--- config.mk ---
export PLATFORM = ihp-sg13g2
export DESIGN_NAME = pc_sequencer
export DESIGN_NICKNAME = d
export VERILOG_FILES = /design/src/rtl/pc_sequencer.sv
export SDC_FILE = /design/constraint.sdc
export NUM_CORES = 1
export LEC_CHECK = 0
export BUFFER_PORTS_ARGS = -buffer_cell sg13g2_buf_4
export CORE_AREA = 20 20 165 168
export CTS_CLUSTER_DIAMETER = 100
export DETAILED_ROUTE_END_ITERATION = 8
export DIE_AREA = 0 0 185 188
export HOLD_SLACK_MARGIN = 0.08
export PLACE_DENSITY = 0.65
export SLEW_MARGIN = 5
export SYNTH_ARGS = -nofsm -noshare
export SYNTH_HDL_FRONTEND = slang
export SYNTH_SLANG_ARGS = --single-unit
--- constraint.sdc ---
create_clock -name clk -period 2.9 [get_ports clk]
set_input_delay 0.58 -clock clk [delete_from_list [all_inputs] [get_ports clk]]
set_output_delay 0.58 -clock clk [all_outputs]
set_load 0.005 [all_outputs]
--- src/rtl/pc_sequencer.sv ---
// Registered program counter for the philv core: picks the next fetch address,
// keeps the exception PC and cause, and runs a BOOT/RUN/HALT state machine.
module pc_sequencer #(
    parameter int unsigned     N            = 32,
    parameter logic [N-1:0]    RESET_VECTOR = '0,
    parameter logic [N-1:0]    TRAP_VECTOR  = N'(32'h0000_0100),
    parameter int unsigned     INSTR_BYTES  = 4,
    parameter int unsigned     ALIGN_BITS   = 2
) (
    input  logic         clk,
    input  logic         rst_n,
    input  logic         stall,
    input  logic         halt,
    input  logic         resume,
    input  logic         branch_taken,
    input  logic [N-1:0] branch_target,
    input  logic         jump,
    input  logic [N-1:0] jump_target,
    input  logic         trap,
    input  logic         mret,
    output logic [N-1:0] pc,
    output logic [N-1:0] pc_next_seq,
    output logic [N-1:0] epc,
    output logic [1:0]   trap_cause,
    output logic         fetch_valid,
    output logic         halted
);

    localparam logic [1:0] ST_BOOT = 2'd0;
    localparam logic [1:0] ST_RUN  = 2'd1;
    localparam logic [1:0] ST_HALT = 2'd2;

    localparam logic [1:0] CAUSE_NONE     = 2'd0;
    localparam logic [1:0] CAUSE_EXTERNAL = 2'd1;
    localparam logic [1:0] CAUSE_MISALIGN = 2'd2;

    logic [1:0]   r_state;
    logic [N-1:0] r_pc;
    logic [N-1:0] r_epc;
    logic [1:0]   r_cause;

    logic [N-1:0] w_pc_inc;
    logic [N-1:0] w_target;
    logic         w_redirect;
    logic         w_misaligned;

    // Jump outranks branch, so the jump target is the one checked for alignment.
    always_comb begin
        w_pc_inc     = r_pc + N'(INSTR_BYTES);
        w_redirect   = jump | branch_taken;
        w_target     = jump ? jump_target : branch_target;
        w_misaligned = w_redirect && (w_target[ALIGN_BITS-1:0] != '0);
    end

    always_ff @(posedge clk or negedge rst_n) begin
        if (!rst_n) begin
            r_state <= ST_BOOT;
            r_pc    <= RESET_VECTOR;
            r_epc   <= '0;
            r_cause <= CAUSE_NONE;
        end else begin
            case (r_state)
                ST_BOOT: begin
                    r_state <= ST_RUN;
                end
                ST_RUN: begin
                    if (trap) begin
                        r_epc   <= r_pc;
                        r_cause <= CAUSE_EXTERNAL;
                        r_pc    <= TRAP_VECTOR;
                    end else if (stall) begin
                        r_pc <= r_pc;
                    end else if (halt) begin
                        r_state <= ST_HALT;
                    end else if (mret) begin
                        r_pc    <= r_epc;
                        r_cause <= CAUSE_NONE;
                    end else if (w_misaligned) begin
                        r_epc   <= r_pc;
                        r_cause <= CAUSE_MISALIGN;
                        r_pc    <= TRAP_VECTOR;
                    end else if (w_redirect) begin
                        r_pc <= w_target;
                    end else begin
                        r_pc <= w_pc_inc;
                    end
                end
                ST_HALT: begin
                    if (trap) begin
                        r_epc   <= r_pc;
                        r_cause <= CAUSE_EXTERNAL;
                        r_pc    <= TRAP_VECTOR;
                        r_state <= ST_RUN;
                    end else if (resume) begin
                        r_state <= ST_RUN;
                    end
                end
                default: begin
                    r_state <= ST_BOOT;
                    r_pc    <= RESET_VECTOR;
                end
            endcase
        end
    end

    assign pc          = r_pc;
    assign pc_next_seq = w_pc_inc;
    assign epc         = r_epc;
    assign trap_cause  = r_cause;
    assign fetch_valid = (r_state == ST_RUN);
    assign halted      = (r_state == ST_HALT);

endmodule

==> metrics.yaml, run 1 <==
status:
  status: "finished, violations left"
  violations: "max-fanout violations"
worst_setup_path:
  critical_path.max_fanout: 8
  reg2reg_from: "r_state[1]"
  start_kind: "register"
  worstPathRequired_ns: 2.32
  crit_type: "reg2out"
  arrival_ns: 1.91
  endpoint_kind: "primary output"
  critPathLaunch: "pc[3]"
finish:
  diodes: 0
  drive_above_1_share_pct: 27.6
  final_core_util_pct: 54.7
  fin_cells: 714
  syn2layout_area_growth_pct: 36.8
  finalNetCount: 777
  final_cell_mix: "buf_4, dfrbpq_1, buf_1"
  final_common_cell: "buf_4"
floorplanning:
  core_area_mm2: 0.0208
  fp.dieW_um: 185
  dieArea_mm2: 0.0348
  tap_cells: 0
  ios: 173
  start_util_pct: 40.0
  fp-row-count: 38
  die_h_um: 188
global_route:
  use_metal3_pct: 16.1
  top_usage_layer: "Metal2"
  grt_max_degree: 17
  grt_pass1_vias: 4754
  grt_overflow_total: 0
  use_metal2_pct: 22.6
  grt_pass1_wl_um: 36900
  antenna_found_initial: 0
  gr-usage-all-layers_pct: 9.61
  grtUsagemetal4_pct: 0.355
clocking:
  cts_hold_buffers: 0
  post-cts-setup-buffer-count: 0
  cts_root_buf: "buf_8"
  clkLatencyLatePin_ns: 0.30
  clock-sinks: 68
  cts_htree_levels: 4
  cts_max_path_buffers: 2
  cts_tree: "built"
  clk_pin_slew_ns: 0.03
  cts_resized: 0
  cts_buffers: 17
pwr:
  total_power_mw: 3.23
  peakVddDrop_mv: 3.60
  p_leak_nw: 677
  powerDensity_mw_per_mm2: 285
logic_synthesis:
  postSynthAreaPerCell_um2: 15.9
  yosys.area.top_type: "dfrbpq_1"
  ys_ff_latch: 68
  synth.area.top_cells: "dfrbpq_1, mux2_1, o21ai_1"
  ys_seq_area_share_pct: 40.2
  synthCells: 520
  synth_cell_types: 32
  netlist_area_mm2: 0.00829
  syn_nets: 593
  yosysTopAreaCellShare_pct: 40.2
  yosysWarningCount: 1
timing:
  period_minus_slack_ns: 2.49
  slew_viol_final: 0
  setup_violations: 0
  rsz0062_at_grt: "no"
  max_clock_freq_ghz: 0.402
  drv_fanout: 1
  skew_ns: 0.0152
  finalSetupTns_ns: 0
  worst_pin_slew_ns: 0.710
  hold_viol: 0
  relSlewSlack_pct: 71.7
  final.period_utilization_pct: 85.8
  timing.hold.ws_ns: 0.307
placed_design:
  hpwlAfterDp_um: 20400
  dp_cells: 685
  gp_congestion: 0.558
  port_buffers: 172
drt:
  drt_iter0_drc: 379
  via_count: 4521
  first_pass_iters: 4
  ant_nets: 0
  routed_via_density: 6.33
  drc: 0
  wl_per_cell_um: 35.1
  routed_wl_um: 25000
run:
  maxCapViolCount: 0
hold_path:
  worstHoldPathType: "reg2reg"
  hp-start: "trap_cause[0]"
==> stage by stage <==
stage	setup slack (ns)	cell area, um2
after floorplan	1.22	8290
after detailed placement	0.723	10500
after global placement	0.764	10500
final	0.412	11300
after global routing	0.186	11300
after CTS	0.380	11300
==> registers in the layout, summed over array words and instances (netlist names) <==
signal      flops
pc             32
r_state         2
epc            32
trap_cause      2
==> final timing paths <==
path,cells past startpoint,slack (ns),endpoint
worst max-delay path,6,0.41,pc_next_seq[30]
worst max register to register,8,1.10,pc[20]
worst min register to register,2,0.31,trap_cause[0]
worst min-delay path,2,0.31,trap_cause[0]
min in group asynchronous,1,0.50,epc[17]
max in group asynchronous,4,1.67,pc[28]
==> cell usage after synthesis (all sizes together) <==
library cell and instances:
nand4 10, a21oi 23, or4 3, and2 21, nand3 22, and3 16
buf 61, or3 2, or2 5, a221oi 18, nor3 12, nand2 27
mux2 42, nand3b 2, inv 34, dfrbpq 68, nor2b 2, o21ai 48
nand2b 11, and4 7, a22oi 22, xor2 11, xnor2 16, nor2 12
nor4 14, a21o 11
==> critical path, stage by stage (launching register included) <==
cell and delay [ns]:
dfrbpq_1 0.26, nand4_1 0.32, nor4_2 0.27, buf_1 0.22
nand4_1 0.27, xnor2_1 0.14, buf_4 0.13
==> final cells by class <==
type | count | area (um2)
Sequential cell | 68 | 3330
Clock inverter | 12 | 65.3
Clock buffer | 17 | 749
Inverter | 34 | 191
Fill cell | 1166 | 9410
Timing Repair Buffer | 226 | 2890
Multi-Input combinational cell | 357 | 4120
==> logic make-up after synthesis <==
family                 Yosys count  synth area share (%)
AO/OA/AOI/OAI                  122                  15.5
XOR/XNOR                        27                  4.73
buffers and inverters           95                  10.2
flip-flops                      68                  40.2
multiplexers                    42                  9.19
AND/OR/NAND/NOR                166                  20.2
==> report_power, final <==
| part | switching [mW] | total [mW] | internal [mW] |
|---|---|---|---|
| Clock | 0.354 | 1.19 | 0.837 |
| Sequential | 0.0815 | 1.49 | 1.41 |
| Combinational | 0.243 | 0.548 | 0.305 |
| Total | 0.678 | 3.23 | 2.55 |
==> layer usage <==
metal | share of wire (%) | routed length (um)
Metal2 | 48 | 12100
Metal3 | 48 | 11900
Metal4 | 4.0 | 997
Metal5 | 0 | 0
No activity file was read; power rests on OpenSTA's default activity.
==> run 2: changes to the inputs <==
- clock period: 2.9 -> 2.6 ns (I/O delays scaled with it)
==> run 2 against run 1 <==
  * The run still ends with max-fanout violations unresolved
  * Largest power group unchanged
  * Via count increased by 1.4%
  * Count of clock-buffer cells in the layout unchanged
  * Utilization increased by 0.22 points
  * Cell count increased by 0.42%
  * Global-route usage decreased by 0.14 points
  * Critical path depth unchanged
  * Clock skew decreased by 0.0096 ns
  * Final area increased by 0.40%
  * Setup slack got worse by 0.27 ns
==> metrics.yaml, run 2 (synthesized netlist as in run 1, its figures left out) <==
timing:
  final.period_utilization_pct: 94.5
  drv_fanout: 1  # unchanged
  worst_pin_slew_ns: 0.526  # -0.184 ns
  slew_viol_final: 0  # unchanged
  finalSetupTns_ns: 0  # unchanged
  skew_ns: 0.00562  # -0.00956 ns
  relSlewSlack_pct: 79.0  # +7.3 points
  period_minus_slack_ns: 2.46
  max_clock_freq_ghz: 0.407
  rsz0062_at_grt: "no"
  hold_viol: 0  # unchanged
  setup_violations: 0  # unchanged
finish:
  diodes: 0  # unchanged
  drive_above_1_share_pct: 28.5  # +0.86 points
  syn2layout_area_growth_pct: 37.3
  multiInputGateArea_mm2: 0.00412  # unchanged
  fillers: 1153  # -1.1%
  final_cell_mix: "buf_4, dfrbpq_1, buf_1"
  final_common_cell: "buf_4"
  design_area_mm2: 0.0114  # +0.40%
  finalNetCount: 780  # +0.39%
  seq_area_mm2: 0.00333  # unchanged
  fin_cells: 717  # +0.42%
drt:
  wl_per_cell_um: 34.6  # -1.4%
  first_pass_iters: 5  # +1
  routed_wl_um: 24800  # -0.97%
  routed_via_density: 6.39  # +0.99%
  drc: 0  # unchanged
  ant_nets: 0  # unchanged
  drt_iter0_drc: 259  # -32%
  via_count: 4585  # +1.4%
placed_design:
  port_buffers: 172  # unchanged
  placed_area_mm2: 0.0106  # +0.43%
  gp_congestion: 0.558  # about the same
  hpwlAfterDp_um: 20100  # -1.2%
  dp_cells: 688  # +0.44%
pwr:
  p_leak_nw: 681  # +0.53%
  peakVddDrop_mv: 5.58  # +55%
  powerDensity_mw_per_mm2: 317  # +11%
worst_setup_path:
  cpLargestDelayFamily: "simple AND/OR/NAND/NOR gates"
  endpoint_kind: "primary output"
  crit_slowest_cell: "nand4_1"
  crit_chain: "nand4_1 -> nor4_2 -> buf_1 -> nand4_1 -> xnor2_1 -> buf_4"
  arrival_ns: 1.94  # +0.03 ns
  crit_buf_inv: 2  # unchanged
  cp_slowest_stage_delay_ns: 0.37  # +0.05 ns
  critical_path.max_fanout: 7  # -1
  path_common_cell: "nand4_1"
  start_kind: "register"
  worstPathRequired_ns: 2.08  # -0.24 ns
  crit_type: "reg2out"
global_route:
  grt_overflow_total: 0  # unchanged
  grt_pass1_wl_um: 36600  # -0.92%
  antenna_found_initial: 0  # unchanged
  grt_pass1_vias: 4674  # -1.7%
  gr-usage-all-layers_pct: 9.47  # -0.14 points
  grt_max_degree: 17  # unchanged
status:
  status: "finished, violations left"
  violations: "max-fanout violations"
floorplanning:
  tap_cells: 0  # unchanged
  start_util_pct: 40.0  # unchanged
  die_h_um: 188  # unchanged
  fp.dieW_um: 185  # unchanged
  dieArea_mm2: 0.0348  # unchanged
  ios: 173  # unchanged
  core_area_mm2: 0.0208  # unchanged
  fp-row-count: 38  # unchanged
clocking:
  cts_hold_buffers: 0  # unchanged
  cts_root_buf: "buf_8"
  cts_htree_levels: 4  # unchanged
  cts_buffers: 17  # unchanged
  cts_resized: 0  # unchanged
  cts_max_path_buffers: 2  # unchanged
  clkLatencyLatePin_ns: 0.29  # about the same
  post-cts-setup-buffer-count: 0  # unchanged
  cts_tree: "built"
  clk_pin_slew_ns: 0.03  # about the same
  clock-sinks: 68  # unchanged
run:
  maxCapViolCount: 0  # unchanged
hold_path:
  worstHoldPathType: "reg2reg"
## run 2: cell types whose count changed in the layout (fill, tap and decap cells not counted)
| cell | delta |
|---|---|
| buf_2 | +5 |
| buf_1 | -4 |
| buf_4 | +2 |
## run 2: per-layer routing
metal   GRT usage [%]  routed length [um]
Metal2           22.4               12000
Metal3           16.0               12000
Metal4          0.127                 771
Metal5              0                  23
## run 2: power by group
group	internal (mW)	switching (mW)
logic	0.345	0.270
registers	1.57	0.0899
clock network	0.933	0.406
## run 2: final timing paths
| path | depth (start not counted) | startpoint | to | slack [ns] |
|---|---|---|---|---|
| hold / removal | 2 | trap_cause[0] | trap_cause[0] | 0.31 |
| setup / recovery | 6 | pc[4] | pc_next_seq[30] | 0.14 |
| max in group asynchronous | 4 | rst_n | pc[26] | 1.44 |
| setup reg to reg | 6 | pc[4] | pc[31] | 0.84 |
| hold reg to reg | 2 | trap_cause[0] | trap_cause[0] | 0.31 |
| min in group asynchronous | 1 | rst_n | epc[17] | 0.42 |
## run 2: stage by stage
step	util [%]	worst slack, ns	hold slack, ns	power, mW
2_1_floorplan	-	0.977	0.282	1.93
3_3_place_gp	50.9	0.558	0.301	2.28
3_5_place_dp	50.9	0.480	0.303	2.28
4_1_cts	54.9	0.117	0.312	3.63
5_1_grt	54.9	0.00203	0.332	3.73
6_report	54.9	0.143	0.310	3.61
## run 2: worst min-delay path, cell delays in order, from the launching register on
cell and delay, ns:
dfrbpq_1 0.19, inv_1 0.04, a22oi_1 0.05
## run 2: final cells by class
type | count | share of cell area [%]
Inverter | 34 | 1.67
Sequential cell | 68 | 29.3
Timing Repair Buffer | 229 | 25.8
Multi-Input combinational cell | 357 | 36.2
Clock inverter | 12 | 0.574
Clock buffer | 17 | 6.58
==> run 3: changes to the inputs <==
- SLEW_MARGIN: 5 -> not set
- clock period: 2.6 -> 2.7 ns (I/O delays scaled with it)
==> run 3 against run 2 <==
  * Clock skew barely moved
  * Sequential power fell by 4%
  * The flow still finishes with violations (max-fanout violations)
  * Die area did not move
  * Clock power fell by 4%
  * Largest cell class unchanged
  * Sequential share of layout area barely moved
  * Total power fell by 4.2%
==> metrics.yaml, run 3 (synthesized netlist as in run 1, its figures left out) <==
timing:
  rsz0062_at_grt: "no"
  final.period_utilization_pct: 89.6
  period_minus_slack_ns: 2.42
  skew_ns: 0.00537  # -0.000248 ns
  relSlewSlack_pct: 77.0  # -2.1 points
  setup_violations: 0  # unchanged
  drv_fanout: 1  # unchanged
  max_clock_freq_ghz: 0.413
  hold_viol: 0  # unchanged
  worst_pin_slew_ns: 0.578  # +0.0520 ns
  finalSetupTns_ns: 0  # unchanged
  slew_viol_final: 0  # unchanged
worst_setup_path:
  crit_type: "reg2out"
  start_kind: "register"
  cp_slowest_stage_delay_ns: 0.32  # -0.05 ns
  arrival_ns: 1.88  # -0.06 ns
  worstPathRequired_ns: 2.16  # +0.08 ns
  crit_chain: "nand3_1 -> nor4_2 -> buf_1 -> nand4_1 -> xnor2_1 -> buf_4"
  crit_slowest_cell: "nand4_1"
  reg2reg_from: "pc[19]"
  critPathLaunch: "pc[19]"
  critical_path.max_fanout: 8  # +1
  endpoint_kind: "primary output"
clocking:
  cts_root_buf: "buf_8"
  cts_buffers: 17  # unchanged
  cts_tree: "built"
  cts_htree_levels: 4  # unchanged
  clk_pin_slew_ns: 0.03  # about the same
  clkLatencyLatePin_ns: 0.29  # about the same
  cts_max_path_buffers: 2  # unchanged
  cts_hold_buffers: 0  # unchanged
  clock-sinks: 68  # unchanged
finish:
  drive_above_1_share_pct: 28.2  # -0.28 points
  final_common_cell: "buf_4"
  finalNetCount: 780  # unchanged
  diodes: 0  # unchanged
  final_core_util_pct: 54.9  # about the same
  fillers: 1147  # -0.52%
  design_area_mm2: 0.0114  # about the same
  syn2layout_area_growth_pct: 37.3  # about the same
  final_cell_mix: "buf_4, dfrbpq_1, buf_1"
drt:
  via_count: 4569  # -0.35%
  routed_wl_um: 25000  # +0.98%
  wl_per_cell_um: 34.9  # +0.98%
  first_pass_iters: 5  # unchanged
  drc: 0  # unchanged
  ant_nets: 0  # unchanged
  routed_via_density: 6.37  # -0.35%
  drt_iter0_drc: 248  # -4.2%
status:
  status: "finished, violations left"
  violations: "max-fanout violations"
floorplanning:
  dieArea_mm2: 0.0348  # unchanged
  fp.dieW_um: 185  # unchanged
  die_h_um: 188  # unchanged
  ios: 173  # unchanged
  tap_cells: 0  # unchanged
  core_area_mm2: 0.0208  # unchanged
  fp-row-count: 38  # unchanged
  start_util_pct: 40.0  # unchanged
pwr:
  p_leak_nw: 681  # about the same
  peakVddDrop_mv: 4.45  # -20%
  powerDensity_mw_per_mm2: 304  # -4.1%
placed_design:
  placed_area_mm2: 0.0105  # -0.24%
  gp_congestion: 0.562  # +0.70%
  hpwlAfterDp_um: 20500  # +1.6%
  port_buffers: 172  # unchanged
global_route:
  grt_overflow_total: 0  # unchanged
  antenna_found_initial: 0  # unchanged
  gr-usage-all-layers_pct: 9.60  # +0.14 points
  grt_pass1_vias: 4745  # +1.5%
  grt_max_degree: 17  # unchanged
  grt_pass1_wl_um: 37100  # +1.3%
hold_path:
  hp-start: "trap_cause[0]"
  worstHoldPathType: "reg2reg"
run:
  maxCapViolCount: 0  # unchanged
-- run 3: cell types whose count changed in the layout (fill, tap and decap cells not counted) --
| cell | delta |
|---|---|
| buf_2 | -2 |
| buf_1 | +2 |
-- run 3: final timing paths --
check	endpoint	slack (ns)	depth (start not counted)
min in group asynchronous	epc[14]	0.44	1
max reg2reg	pc[30]	1.00	6
max in group asynchronous	epc[26]	1.54	4
max	pc_next_seq[30]	0.28	6
min	trap_cause[0]	0.32	2
min reg2reg	trap_cause[0]	0.32	2
-- run 3: metal layers --
metal	vias to the layer above	global-route usage (%)	wire (um)
Metal1	2289	-	-
Metal4	0	0.114	723
Metal5	-	0	0
Metal3	134	16.5	12200
Metal2	2146	22.3	12100
-- run 3: worst max-delay path, delay by kind of cell, from the launching register on --
family	cells	cell delay (ns)
simple gates	3	0.81
xor+xnor	1	0.16
buf+inv	2	0.35
flops	1	0.28
-- run 3: where the power goes --
group / switching, mW / internal [mW]
combinational: 0.260 / 0.330
clock: 0.377 / 0.898
sequential: 0.0848 / 1.51
total: 0.722 / 2.74
-- run 3: area by class of cell --
cell class	instances	area, um2	share of cell area, %
flip-flops and latches	68	3330	29.3
multi-input cells	357	4120	36.2
clock buffers	17	749	6.58
repair buffers	229	2930	25.7
clock inverters	12	65.3	0.574
inverters	34	191	1.67
-- run 3: stage by stage --
stage               power (mW)  hold slack (ns)  setup slack (ns)  cells
floorplan                 1.85            0.282              1.06    520
global placement          2.19            0.303             0.490    686
detailed placement        2.20            0.296             0.477    686
CTS                       3.48            0.309             0.121    715
global route              3.57            0.337            0.0852    717
finish                    3.46            0.318             0.280    717
-- run 3: repair_timing --
| action | CTS | global route |
|---|---|---|
| gates resized for setup | 0 | 0 |
| setup endpoints to repair | 0 | 2 |
| setup buffers | 0 | 2 |
